### src/rtl/button_repeat_arbiter_pkg.sv
// clock_ui_pkg: shared FSM state type and default timing constants for the clock-setting UI.
package clock_ui_pkg;
  typedef enum logic [1:0] {IDLE, DELAY, REPEAT} arb_state_e;
  localparam int CLK_HZ              = 31500000;
  localparam int TICK_DIV_5MS        = 157500;
  localparam int REPEAT_DELAY_TICKS  = 100;
  localparam int REPEAT_PERIOD_TICKS = 20;
  function automatic int max_int(input int a, input int b);
    return a > b ? a : b;
  endfunction
endpackage

### src/rtl/button_repeat_arbiter_if.sv
// button_repeat_arbiter_if: raw button inputs and debounced/arbitrated outputs of the button front end.
interface button_repeat_arbiter_if #(parameter int NUM_BTN = 3);
  localparam int OW = $clog2(NUM_BTN);
  logic [NUM_BTN-1:0] btn_raw;
  logic               tick_o;
  logic [NUM_BTN-1:0] btn_level;
  logic [NUM_BTN-1:0] btn_pulse;
  logic               busy;
  logic [OW-1:0]      owner;
  modport master (output btn_raw, input tick_o, btn_level, btn_pulse, busy, owner);
  modport slave  (input btn_raw, output tick_o, btn_level, btn_pulse, busy, owner);
endinterface

### src/rtl/button_repeat_arbiter_filter.sv
// btn_sample_filter: 2-flop synchroniser plus tick-sampled history that sets/clears a debounced level.
module btn_sample_filter #(
  parameter int SAMPLES = 4
) (
  input  logic regular_clk,
  input  logic reset,
  input  logic tick,
  input  logic raw,
  output logic level
);
  logic [1:0]         sync_q, sync_d;
  logic [SAMPLES-1:0] hist_q, hist_d;
  logic               level_q, level_d;
  always_comb begin
    sync_d  = {sync_q[0], raw};
    hist_d  = tick ? {hist_q[SAMPLES-2:0], sync_q[1]} : hist_q;
    level_d = &hist_q ? 1'b1 : ~|hist_q ? 1'b0 : level_q;
  end
  always_ff @(posedge regular_clk or posedge reset) begin
    if (reset) begin
      sync_q  <= '0;
      hist_q  <= '0;
      level_q <= 1'b0;
    end else begin
      sync_q  <= sync_d;
      hist_q  <= hist_d;
      level_q <= level_d;
    end
  end
  assign level = level_q;
endmodule

### src/rtl/button_repeat_arbiter.sv
// button_repeat_arbiter: debounces the set-time buttons, grants one owner at a time
// and issues single-press plus auto-repeat increment pulses.
module button_repeat_arbiter
  import clock_ui_pkg::*;
#(
  parameter int NUM_BTN       = 3,
  parameter int TICK_DIV      = TICK_DIV_5MS,
  parameter int SAMPLES       = 4,
  parameter int REPEAT_DELAY  = REPEAT_DELAY_TICKS,
  parameter int REPEAT_PERIOD = REPEAT_PERIOD_TICKS
) (
  input logic                    regular_clk,
  input logic                    reset,
  button_repeat_arbiter_if.slave bus
);
  localparam int DW = $clog2(TICK_DIV);
  localparam int OW = $clog2(NUM_BTN);
  localparam int RW = $clog2(max_int(REPEAT_DELAY, REPEAT_PERIOD) + 1);
  logic [DW-1:0]      div_q, div_d;
  logic               tick_q, tick_d;
  logic [NUM_BTN-1:0] level_w, prev_q, prev_d, rise;
  arb_state_e         state_q, state_d;
  logic [RW-1:0]      rcnt_q, rcnt_d;
  logic [OW-1:0]      owner_q, owner_d, grant_idx;
  logic               busy_q, busy_d;
  logic [NUM_BTN-1:0] pulse_q, pulse_d;
  logic               held, rcnt_last;
  always_comb begin
    tick_d = div_q == DW'(TICK_DIV - 1);
    div_d  = tick_d ? '0 : div_q + 1'b1;
  end
  for (genvar g = 0; g < NUM_BTN; g++) begin : g_filt
    btn_sample_filter #(.SAMPLES(SAMPLES)) u_filt (
      .regular_clk(regular_clk),
      .reset      (reset),
      .tick       (tick_q),
      .raw        (bus.btn_raw[g]),
      .level      (level_w[g])
    );
  end
  assign prev_d = level_w;
  assign rise   = level_w & ~prev_q;
  always_comb begin
    state_d   = state_q;
    rcnt_d    = rcnt_q;
    owner_d   = owner_q;
    busy_d    = busy_q;
    pulse_d   = '0;
    grant_idx = '0;
    for (int i = NUM_BTN - 1; i >= 0; i--) if (rise[i]) grant_idx = OW'(i);
    held      = level_w[owner_q];
    rcnt_last = state_q == DELAY ? rcnt_q == RW'(REPEAT_DELAY - 1) : rcnt_q == RW'(REPEAT_PERIOD - 1);
    if (state_q == IDLE) begin
      if (|rise) begin
        state_d            = DELAY;
        owner_d            = grant_idx;
        busy_d             = 1'b1;
        pulse_d[grant_idx] = 1'b1;
        rcnt_d             = '0;
      end
    end else if (!held) begin
      // release outranks a repeat pulse that falls due in the same cycle
      state_d = IDLE;
      busy_d  = 1'b0;
    end else if (tick_q) begin
      if (rcnt_last) begin
        pulse_d[owner_q] = 1'b1;
        rcnt_d           = '0;
        state_d          = REPEAT;
      end else begin
        rcnt_d = rcnt_q + 1'b1;
      end
    end
  end
  always_ff @(posedge regular_clk or posedge reset) begin
    if (reset) begin
      div_q   <= '0;
      tick_q  <= 1'b0;
      prev_q  <= '0;
      state_q <= IDLE;
      rcnt_q  <= '0;
      owner_q <= '0;
      busy_q  <= 1'b0;
      pulse_q <= '0;
    end else begin
      div_q   <= div_d;
      tick_q  <= tick_d;
      prev_q  <= prev_d;
      state_q <= state_d;
      rcnt_q  <= rcnt_d;
      owner_q <= owner_d;
      busy_q  <= busy_d;
      pulse_q <= pulse_d;
    end
  end
  assign bus.tick_o    = tick_q;
  assign bus.btn_level = level_w;
  assign bus.btn_pulse = pulse_q;
  assign bus.busy      = busy_q;
  assign bus.owner     = owner_q;
endmodule

### src/flat_wrapper.sv
// flat-port wrapper written by rule: the top's interface ports become plain ports
module button_repeat_arbiter_flat import clock_ui_pkg::*;
#(
  parameter int NUM_BTN       = 3,
  parameter int TICK_DIV      = TICK_DIV_5MS,
  parameter int SAMPLES       = 4,
  parameter int REPEAT_DELAY  = REPEAT_DELAY_TICKS,
  parameter int REPEAT_PERIOD = REPEAT_PERIOD_TICKS
)
  (regular_clk, reset, bus_btn_raw, bus_tick_o, bus_btn_level, bus_btn_pulse, bus_busy, bus_owner);
  button_repeat_arbiter_if #(.NUM_BTN(NUM_BTN)) bus_i ();
  input logic regular_clk;
  input logic reset;
  input wire logic [$bits(bus_i.btn_raw)-1:0] bus_btn_raw;
  output wire logic [$bits(bus_i.tick_o)-1:0] bus_tick_o;
  output wire logic [$bits(bus_i.btn_level)-1:0] bus_btn_level;
  output wire logic [$bits(bus_i.btn_pulse)-1:0] bus_btn_pulse;
  output wire logic [$bits(bus_i.busy)-1:0] bus_busy;
  output wire logic [$bits(bus_i.owner)-1:0] bus_owner;
  assign bus_i.btn_raw = bus_btn_raw;
  assign bus_tick_o = bus_i.tick_o;
  assign bus_btn_level = bus_i.btn_level;
  assign bus_btn_pulse = bus_i.btn_pulse;
  assign bus_busy = bus_i.busy;
  assign bus_owner = bus_i.owner;
  button_repeat_arbiter #(.NUM_BTN(NUM_BTN), .TICK_DIV(TICK_DIV), .SAMPLES(SAMPLES), .REPEAT_DELAY(REPEAT_DELAY), .REPEAT_PERIOD(REPEAT_PERIOD)) u_core (.regular_clk(regular_clk), .reset(reset), .bus(bus_i));
endmodule
### config.mk
export PLATFORM = ihp-sg13g2
export DESIGN_NAME = button_repeat_arbiter_flat
export DESIGN_NICKNAME = d
export VERILOG_FILES = /design/src/rtl/button_repeat_arbiter_pkg.sv /design/src/rtl/button_repeat_arbiter_if.sv /design/src/rtl/button_repeat_arbiter_filter.sv /design/src/rtl/button_repeat_arbiter.sv /design/src/flat_wrapper.sv
export SDC_FILE = /design/constraint.sdc
export NUM_CORES = 1
export LEC_CHECK = 0
export ABC_AREA = 1
export BUFFER_PORTS_ARGS = -buffer_cell sg13g2_buf_2
export CORE_UTILIZATION = 51
export CTS_CLUSTER_DIAMETER = 40
export DETAILED_ROUTE_END_ITERATION = 8
export PLACE_DENSITY = 0.75
export SYNTH_ARGS = -nofsm -noshare
export SYNTH_HDL_FRONTEND = slang
export SYNTH_HIERARCHICAL = 1
export SYNTH_SLANG_ARGS = --single-unit
### constraint.sdc
create_clock -name regular_clk -period 1.4 [get_ports regular_clk]
set_input_delay 0.28 -clock regular_clk [delete_from_list [all_inputs] [get_ports regular_clk]]
set_output_delay 0.28 -clock regular_clk [all_outputs]
set_load 0.05 [all_outputs]
# Word level (Yosys, flattened, before mapping)
# Cells that the tools add are included.
# Widths: inputs -> output; s select.
classes:
  bitwise_logic: 2
  muxes: 35
  n_reduce_logical: 16
  n_eq_ne: 11
  add_sub_neg: 2
  n_lt_le_gt_ge: 4
op_table:
  columns: ["op", "n"]
  rows:
  - ["$mux 7", 5]
  - ["$add 18x1->18 const B", 1]
  - ["$eq 18x18->1 const B", 1]
  - ["$mux 18", 1]
  - ["$mux 2", 8]
  - ["$mux 3", 5]
  - ["$mux 1", 13]
  - ["$reduce_and 4->1", 3]
  - ["$reduce_or 4->1", 3]
  - ["$ne 2x2->1 const B", 5]
  - ["$add 7x1->7 const B", 1]
  - ["$eq 7x5->1 const B", 1]
  - ["$eq 7x7->1 const B", 1]
  - ["$lt 2x3->1 const B", 2]
  - ["$reduce_and 3->1", 2]
  - ["$demux 1 s2", 2]
  - ["$ge 2x1->1 const B", 2]
  - ["$reduce_and 2->1", 2]
  - ["$reduce_bool 2->1", 2]
  - ["$and 3x3->3", 1]
  - ["$ne 3x2->1 const B", 1]
  - ["$ne 3x3->1 const B", 1]
  - ["$not 3->3", 1]
  - ["$reduce_or 3->1", 1]
  - ["4 further kinds", 5]
word_totals:
  in_bits: 5
  output_inout_bits: 10
  word_cells: 87
  regBits: 58

# Logic depth before layout (Yosys ltp)
# Gate-level depths: netlist of the first run.
depth:
  ltp_word: 11
  mapped_depth: 10
  ltp_nobuf: 10

# By module
# The synthesis of the first run kept the hierarchy.
modules_own_cells:
  columns: ["mod", "seq_area_each_um2", "cells_per_inst", "area_each_um2", "n_inst"]
  rows:
  - ["button_repeat_arbiter", 1812.6, 182, 3035.3, 1]
  - ["btn_sample_filter", 342.9, 25, 500.8, 3]

# Least setup slack after synthesis of the first run
# No wires, ideal clock.
synth_timing:
  path_type: "reg2reg"
  from: "register u_core.div_q[0]"
  to: "register u_core.div_q[17]"
  setup_slack_ns: 0.039
  t_arrival_ns: 1.241
  stages_incl_launch_ff: 10
  period_less_slack_ns: 1.361
  t_required_ns: 1.281
  n_path_buf: 0
  setup_ns: 0.119
  path_cell_list: "dfrbpq_1 nand2_2 nor3_2 nand4_1 nor3_2 nand3_1 nor3_2 nand2_1 nand2_1 nor2b_2"
synth_via:
  elab_chain_cells: 2
  elab_cells_between_ends: 3
  classes_between: "1 x add/sub; 1 x eq/ne; 1 x mux"
synth_rtl:
  columns: ["element", "line", "rtl"]
  rows:
  - ["start, declared", "button_repeat_arbiter.sv:19", "logic [DW-1:0] div_q, div_d;"]
  - ["start signal, assigned", "button_repeat_arbiter.sv:86", "div_q <= div_d;"]
  - ["$add 18x1->18 / $eq 18x18->1 (equally long branches)", "button_repeat_arbiter.sv:30, button_repeat_arbiter.sv:29", null]
  - ["$mux 18 *", "button_repeat_arbiter.sv:30", "div_d = tick_d ? '0 : div_q + 1'b1;"]
  - ["net u_core.div_d[17]", "button_repeat_arbiter.sv:19", null]
# The timed path passes the listed nets; every way through them passes the cells marked *.
# A chain may end at the register's enable or synchronous reset.

# Worst setup path in the final report of the first run
layout_timing:
  from: "register u_core.div_q[4]"
  to: "register u_core.div_q[17]"
# Same word-level chain as after synthesis.

==> flow_metrics.tcl, run 1 <==
set metrics [dict create \
    min_path_type "in2reg" \
    rows 24 \
    drv_slew 0 \
    worstSetupPathType "reg2reg" \
    postSynthCellCount 257 \
    worstSetupStartpointType "register" \
    die_area_um2 16700 \
    power.total_mw 3.60 \
    skew_ps 6.81 \
    clkTransAtPathRegs_ps 30 \
    cts-root-buf "buf_4" \
    grt_pass1_vias 1815 \
    violations "fanout limit" \
    fillCellCount 424 \
    htree_levels 4 \
    report.final.setup_viol 0 \
    rsz0062_at_grt "yes" \
    worst_ep_required_time_ps 1610 \
    routedWlPerCell_um 19.7 \
    drtIter0Drc 146 \
    place_congestion 0.447 \
    synth.top_cell.area_share_pct 62.6 \
    fanout_violations 1 \
    finalWorstSetupSlack_ps 75.7 \
    drv_cap 0 \
    synth.net_count 262 \
    antenna_found_initial 0 \
    firstDrtPassIters 4 \
    cts_tree "built" \
    dp.final_hpwl_um 4430 \
    cts_num_sinks 58 \
    peakVddDrop_mv 4.81 \
    tapCellCount 0 \
    status "complete, but fails checks" \
    grt_overflow_total 0 \
    p_per_area_nw_per_um2 686 \
    cts_buffers 17 \
    grt_first_pass_wirelength_um 10200 \
    num_vias 1799 \
    yosys_warnings 7 \
    yosys.cell_count.top_type "dfrbpq_1" \
    fin_area_um2 5250 \
    syn_area_per_cell_um2 17.7 \
    start_util_pct 53.4 \
    drt_wl_total_um 6100 \
    fp.coreArea_um2 8490 \
    fin_crit_ps 1320 \
    area_delta_synth_final_pct 15.6 \
    fin_util_pct 61.8 \
    ant_nets 0 \
    port_buffers 14 \
    critPathMaxFanout 4 \
    synthTopCellsByCount "dfrbpq_1 (58), nand2_1 (46), inv_1 (37), nor2_1 (26), o21ai_1 (13)" \
    via_per_inst 5.80 \
    multiInputGateArea_um2 1510 \
    synthFlopType "dfrbpq_1" \
    io_pins 15 \
    drcViolationCount 0 \
    clock_path_buffers 2 \
    post-route-period-util_pct 94.6 \
    antenna_cells 0 \
    drive_gt1_share_pct 19.7 \
    ys_seq_area_share_pct 62.6 \
    pre_cts_slack_ps 22.0 \
    netlist_area_um2 4540 \
    worst_pin_slew_ps 326 \
    slew_headroom_pct 87.0 \
    seqCellArea_um2 2840 \
    worstSetupEndpointType "register" \
    worstPathArrival_ps 1530 \
    synth.distinct_cells 25 \
    yosys.area.top_type "dfrbpq_1" \
    ys_seq_elements 58 \
    p_leak_nw 233 \
    die_width_um 129 \
    die_h_um 129 \
    insertion_delay_ps 330 \
    fmax_ghz 0.755 \
    grtUsageTotal_pct 5.71 \
    finalHoldViolCount 0 \
    synth_area_leaders "dfrbpq_1 (63%), nand2_1 (7.4%), inv_1 (4.4%)" \
    finalNetCount 311 \
    place_area_um2 4770 \
    grt_max_degree 17 \
]
## where the power goes
group	switching (mW)	total, mW	internal [mW]
sequential	0.00102	2.23	2.23
clock	0.464	1.34	0.871
combinational	0.0221	0.0302	0.00808
## path summary, 6_finish.rpt
check                      slack, ps                                 to                              start  depth (start not counted)
min                               40  u_core/g_filt[1].u_filt/sync_q[0]                     bus_btn_raw[1]                          1
max reg2reg                       80                   u_core/div_q[17]                    u_core/div_q[4]                          9
max                               80                   u_core/div_q[17]                    u_core/div_q[4]                          9
min in group asynchronous        310                   u_core/prev_q[0]                              reset                          2
max in group asynchronous        780                   u_core/rcnt_q[5]                              reset                          4
min reg2reg                      200  u_core/g_filt[1].u_filt/sync_q[1]  u_core/g_filt[1].u_filt/sync_q[0]                          0
## state kept, by name, summed over array words and instances, names as in the netlist
| name | flops |
|---|---|
| u_core/rcnt_q | 7 |
| u_core/bus.tick_o | 1 |
| u_core/g_filt.u_filt/level | 3 |
| u_core/prev_q | 3 |
| u_core/state_q | 2 |
| u_core/bus.btn_pulse | 3 |
| u_core/bus.busy | 1 |
| u_core/g_filt.u_filt/sync_q | 6 |
| u_core/div_q | 18 |
| u_core/bus.owner | 2 |
| u_core/g_filt.u_filt/hist_q | 12 |
## what timing repair did
item | CTS | global route
setup buffers | 0 | 2
setup endpoints to repair | 0 | 12
endpoints found under the hold margin | 0 | 1
hold buffers | 0 | 1
resized for setup | 0 | 8
## critical path: stages (launching register included)
cell and delay [ps]:
dfrbpq_1 200, nand2_1 80, inv_1 80, nand4_1 200
nor3_2 140, nand3_1 150, nor3_2 150, nand2_1 80
nand2_1 40, nor2b_2 90
## per-stage QoR
step | hold WS [ps] | cells | setup TNS (ps)
final | 40.9 | 310 | 0
after global routing | 5.83 | 310 | -16.2
after CTS | 27.4 | 307 | 0
after detailed placement | 189 | 284 | 0
after global placement | 185 | 284 | 0
after floorplan | 184 | 257 | 0
## layer usage
metal	up-vias	global-route usage [%]	wire [um]
Metal1	974	-	-
Metal2	786	15.3	3360
Metal3	39	8.33	2600
Metal4	0	0	144
Metal5	-	0	0
## cells in the final DEF, fill, tap and decap left out, types with 6 or more instances in the layout
| master | instances |
|---|---|
| dfrbpq_1 | 57 |
| nand2_1 | 46 |
| inv_1 | 41 |
| nor2_1 | 22 |
| buf_8 | 16 |
| buf_2 | 16 |
| nor2_2 | 13 |
| o21ai_1 | 13 |
| buf_1 | 12 |
| a21oi_1 | 12 |
| nand3_1 | 7 |
| nor3_1 | 6 |
## logic make-up (layout without fill, tap and decap cells)
| family | count (synthesis) | in the layout | synth area share [%] |
|---|---|---|---|
| muxes | 3 | 3 | 1.32 |
| buffers and inverters | 37 | 90 | 4.44 |
| xor gates and xnor gates | 6 | 6 | 1.92 |
| and+or+nand+nor | 122 | 122 | 23.2 |
| AOI/OAI and AO/OA | 31 | 31 | 6.55 |
| DFF | 58 | 58 | 62.6 |
## layout make-up
class | count | share of cell area, %
Clock buffer | 17 | 7.47
Clock inverter | 6 | 0.623
Inverter | 37 | 3.91
Multi-Input combinational cell | 162 | 28.8
Sequential cell | 58 | 54.2
Timing Repair Buffer | 30 | 5.02
Power figures use the tool's default switching activity.
==> run 2, diff against run 1 <==
- CORE_MARGIN: not set -> 24
==> run 2 against run 1 <==
The flow still finishes with violations (fanout limit). Count of clock-buffer cells in the layout did not move. Clock skew fell by 4.5 ps. Worst setup slack improved by 20 ps. Sequential share of layout area grew 0.097 points. Critical path depth up 1. Maximum frequency increased by 1.6%. Register-to-register slack better by 20 ps. Cell count is 0.32% higher. Largest cell class unchanged. Highest routed layer unchanged.
==> flow_metrics.tcl, run 2 (same netlist as run 1, synthesis figures left out) <==
set metrics [dict create \
    status "complete, but fails checks" \
    violations "fanout limit" \
    worstSetupEndpointType "register" \
    clock_path_buffers 2 \
    worstPathArrival_ps 1510 \
    post-route-period-util_pct 93.1 \
    finalHoldViolCount 0 \
    dp.final_hpwl_um 4440 \
    cts_buffers 17 \
    top_register "u_core/div_q" \
    die_h_um 142 \
    cp_num_buf_inv 1 \
    htree_levels 4 \
    crit_family "simple AND/OR/NAND/NOR gates" \
    clkTransAtPathRegs_ps 30 \
    switching_share_pct 13.6 \
    ant_nets 0 \
    grt_overflow_total 0 \
    tapCellCount 0 \
    drt_wl_total_um 6130 \
    cts-root-buf "buf_4" \
    grt_max_degree 17 \
    fp.coreArea_um2 8530 \
    cpMostUsedCell "nor3_2" \
    mostFrequentLayoutCells "dfrbpq_1 (58), nand2_1 (46), inv_1 (42)" \
    power.share.clock_pct 37.2 \
    critPathMaxFanout 4 \
    drive_gt1_share_pct 19.0 \
    grt_pass1_vias 1796 \
    largest_reg_flops 18 \
    stdcell_count 311 \
    io_pins 15 \
    slew_headroom_pct 91.2 \
    insertion_delay_ps 320 \
    drv_slew 0 \
    place_inst 285 \
    firstDrtPassIters 4 \
    grtUsageTotal_pct 4.65 \
    routedWlPerCell_um 19.7 \
    p_per_area_nw_per_um2 688 \
    antenna_found_initial 0 \
    skew_ps 2.33 \
    report.final.setup_viol 0 \
    drcViolationCount 0 \
    finalWorstSetupSlack_ps 96.0 \
    cts_num_sinks 58 \
    antenna_cells 0 \
    p_sw_uw 490 \
    area_delta_synth_final_pct 15.3 \
    p_leak_nw 239 \
    die_area_um2 20300 \
    critical_path.max_stage_delay_ps 210 \
    worstSetupStartpointType "register" \
    pre_cts_slack_ps 57.8 \
    start_util_pct 53.2 \
    worst_ep_required_time_ps 1610 \
    finalNetCount 312 \
    worstSetupPathType "reg2reg" \
    drv_cap 0 \
    num_vias 1794 \
    fmax_ghz 0.767 \
    drtIter0Drc 79 \
    fanout_violations 1 \
    fin_crit_ps 1300 \
    grt_first_pass_wirelength_um 10300 \
    port_buffers 14 \
    worst_pin_slew_ps 221 \
    timing.critical_path.slowest_stage_cell "dfrbpq_1" \
    place_congestion 0.468 \
    via_per_inst 5.77 \
    final_common_cell "dfrbpq_1" \
    p_int_mw 3.11 \
    path_cells "nand2_2 -> nor3_2 -> nand4_1 -> buf_2 -> nor3_2 -> nand3_1 -> nor3_2 -> nand2_1 -> nand2_1 -> nor2b_2" \
    ctsHoldBuffers 0 \
    min_path_type "in2reg" \
    peakVddDrop_mv 4.55 \
    reg_top3 "u_core/div_q (18), u_core/g_filt.u_filt/hist_q (12), u_core/rcnt_q (7)" \
    p_comb_share_pct 0.8 \
    p_seq_share_pct 62.0 \
    rows 24 \
    die_width_um 142 \
    cts_tree "built" \
]
==> run 2: cell count changes in the layout (fill, tap and decap cells not counted) <==
cell	previous run	this run
buf_1	12	13
buf_2	16	18
buf_4	2	1
dfrbpq_1	57	58
dfrbpq_2	1	0
dlygate4sd3_1	1	0
inv_1	41	42
inv_2	2	1
nor2_1	22	23
nor2_2	13	12
==> run 2: layout make-up <==
cell class | instances | area [um^2]
Clock buffer | 17 | 392
Clock inverter | 6 | 32.7
Fill cell | 429 | 3300
Inverter | 37 | 203
Multi-Input combinational cell | 162 | 1510
Sequential cell | 58 | 2840
Timing Repair Buffer | 31 | 258
==> run 2: repair_timing <==
| action | CTS | global route |
|---|---|---|
| setup buffers | 0 | 3 |
| endpoints found under the setup margin | 0 | 10 |
| endpoints found under the hold margin | 0 | 0 |
| gates resized for setup | 0 | 5 |
==> run 2: worst paths after layout <==
path	startpoint	slack, ps	cells past startpoint	endpoint
setup / recovery	u_core/div_q[0]	100	10	u_core/div_q[17]
hold / removal	bus_btn_raw[2]	40	1	u_core/g_filt[2].u_filt/sync_q[0]
setup reg to reg	u_core/div_q[0]	100	10	u_core/div_q[17]
hold reg to reg	u_core/g_filt[0].u_filt/sync_q[0]	190	0	u_core/g_filt[0].u_filt/sync_q[1]
max in group asynchronous	reset	770	4	u_core/rcnt_q[5]
min in group asynchronous	reset	300	2	u_core/prev_q[0]
==> run 2: through the flow <==
stage               hold WS (ps)  cell area (um^2)  total power [mW]  util [%]  setup TNS [ps]
floorplan                    184              4540              2.27         -               0
global placement             184              4770              2.28      55.9               0
detailed placement           188              4770              2.28      55.9               0
CTS                         27.7              5190              3.63      60.9               0
global route                6.30              5230              3.70      61.3           -12.7
finish                      42.0              5230              3.60      61.3               0
==> run 2: per-layer routing <==
layer / up-vias / routed length [um] / global-route usage, %
Metal1: 978 / - / -
Metal3: 27 / 2720 / 7.38
Metal5: - / 0 / 0
Metal4: 0 / 120 / 0.0462
Metal2: 789 / 3290 / 11.7
==> run 2: power groups by stage <==
stage,registers [mW],logic [mW],clock network (mW)
2_1_floorplan,2.25,0.0158,0
3_3_place_gp,2.25,0.0289,0
3_5_place_dp,2.25,0.0296,0
4_1_cts,2.23,0.0298,1.36
5_1_grt,2.23,0.0325,1.44
6_report,2.23,0.0284,1.34
==> run 3, diff against run 2 <==
- GPL_TIMING_DRIVEN: not set -> 0
==> run 3 against run 2 <==
Critical path depth is 2 lower. Clock skew hardly changed. Critical path type unchanged. Register-to-register slack better by 20 ps. The flow still finishes with violations (fanout limit).
==> flow_metrics.tcl, run 3 (same netlist as run 1, synthesis figures left out) <==
set metrics [dict create \
    top_register "u_core/div_q" \
    die_area_um2 20300 \
    drv_cap 0 \
    drive_gt1_share_pct 18.6 \
    min_path_type "in2reg" \
    htree_levels 4 \
    antenna_cells 0 \
    worstSetupPathType "reg2reg" \
    area_delta_synth_final_pct 15.5 \
    grtUsageTotal_pct 4.56 \
    fp.coreArea_um2 8530 \
    largest_reg_flops 18 \
    cts-root-buf "buf_4" \
    grt_max_degree 17 \
    worst_pin_slew_ps 337 \
    num_vias 1732 \
    status "complete, but fails checks" \
    timing.critical_path.slowest_stage_cell "dfrbpq_1" \
    metal2_length_um 3430 \
    drt_wl_total_um 6060 \
    critPathMaxFanout 4 \
    p_per_area_nw_per_um2 686 \
    fin_area_um2 5240 \
    reg_top3 "u_core/div_q (18), u_core/g_filt.u_filt/hist_q (12), u_core/rcnt_q (7)" \
    whs_ps 41.2 \
    report.final.setup_viol 0 \
    grt_first_pass_wirelength_um 10100 \
    pre_cts_slack_ps -189 \
    critical_path.max_stage_delay_ps 200 \
    io_pins 15 \
    grt_overflow_total 0 \
    drcViolationCount 0 \
    die_h_um 142 \
    mostFrequentLayoutCells "dfrbpq_1 (57), nand2_1 (46), inv_1 (41)" \
    power.share.clock_pct 37.1 \
    place_area_um2 4740 \
    dr_wl_metal4_um 49 \
    cts_num_sinks 58 \
    p_int_mw 3.11 \
    final_common_cell "dfrbpq_1" \
    cts_buffers 17 \
    cts_tree "built" \
    drtIter0Drc 101 \
    worstSetupStartpointType "register" \
    port_buffers 14 \
    finalNetCount 313 \
    finalHoldViolCount 0 \
    worst_ep_required_time_ps 1600 \
    drv_slew 0 \
    fin_tns_setup_ps 0 \
    insertion_delay_ps 320 \
    p_sw_uw 489 \
    antenna_found_initial 0 \
    tapCellCount 0 \
    place_congestion 0.471 \
    violations "fanout limit" \
    p_comb_share_pct 0.8 \
    clkTransAtPathRegs_ps 30 \
    die_width_um 142 \
    finalWorstSetupSlack_ps 117 \
    switching_share_pct 13.6 \
    post-route-period-util_pct 91.6 \
    rows 24 \
    clock_path_buffers 2 \
    start_util_pct 53.2 \
    peakVddDrop_mv 5.95 \
    stdcell_count 312 \
    cpMostUsedCell "nor3_2" \
    via_per_inst 5.55 \
    skew_ps 1.89 \
    path_cells "nand2_2 -> nor3_2 -> nand4_1 -> nor3_2 -> nand3_1 -> nor3_2 -> buf_2 -> xor2_1" \
    p_seq_share_pct 62.1 \
    dp.final_hpwl_um 4380 \
    place_inst 281 \
    worstPathArrival_ps 1480 \
    wl_metal3_um 2580 \
    routedWlPerCell_um 19.4 \
    fanout_violations 1 \
    worstSetupEndpointType "register" \
    fin_crit_ps 1280 \
    slew_headroom_pct 86.5 \
    firstDrtPassIters 4 \
    grt_pass1_vias 1789 \
    rsz0062_at_grt "yes" \
    ant_nets 0 \
    p_leak_nw 234 \
    fmax_ghz 0.780 \
]
run 3: final timing paths:
kind / start / to / slack [ps] / cells after the start
min reg2reg: u_core/g_filt[1].u_filt/sync_q[0] / u_core/g_filt[1].u_filt/sync_q[1] / 190 / 0
min in group asynchronous: reset / u_core/g_filt[1].u_filt/hist_q[0] / 330 / 2
max: u_core/div_q[1] / u_core/div_q[16] / 120 / 8
max in group asynchronous: reset / u_core/div_q[5] / 650 / 4
min: bus_btn_raw[2] / u_core/g_filt[2].u_filt/sync_q[0] / 40 / 1
max reg2reg: u_core/div_q[1] / u_core/div_q[16] / 120 / 8
run 3: cell type report:
class                   instances  area [um^2]
multi-input cells             162         1510
repair buffers                 32          259
flip-flops and latches         58         2840
clock buffers                  17          392
fillers                       436         3290
clock inverters                 6         32.7
inverters                      37          205
run 3: layer usage:
metal / up-vias / GRT usage [%] / share of wire [%]
Metal1: 981 / - / -
Metal2: 738 / 11.5 / 57
Metal3: 13 / 7.28 / 43
Metal4: 0 / 0 / 0.81
Metal5: - / 0 / 0
run 3: power groups by stage:
stage	logic (mW)	registers, mW	clock network (mW)
final	0.0289	2.23	1.34
after global routing	0.0324	2.23	1.44
after CTS	0.0297	2.23	1.36
after detailed placement	0.0296	2.25	0
after global placement	0.0246	2.25	0
after floorplan	0.0158	2.25	0
run 3: stage by stage:
step | utilization (%) | total power, mW
finish | 61.4 | 3.60
global route | 61.4 | 3.71
CTS | 61.1 | 3.62
detailed placement | 55.5 | 2.28
global placement | 54.7 | 2.28
floorplan | - | 2.27
run 3: timing repair:
| item | CTS | global route |
|---|---|---|
| endpoints found under the hold margin | 0 | 0 |
| pin swaps | 5 | 4 |
| resized for setup | 0 | 6 |
| endpoints found under the setup margin | 5 | 14 |
| hold buffers | 0 | 0 |
| setup buffers | 7 | 1 |
run 3: critical path: cells and delay by family, from the launching register on:
kind	cells	cell delay (ps)
simple gates	6	760
flops	1	200
xor+xnor	1	90
buf+inv	1	120
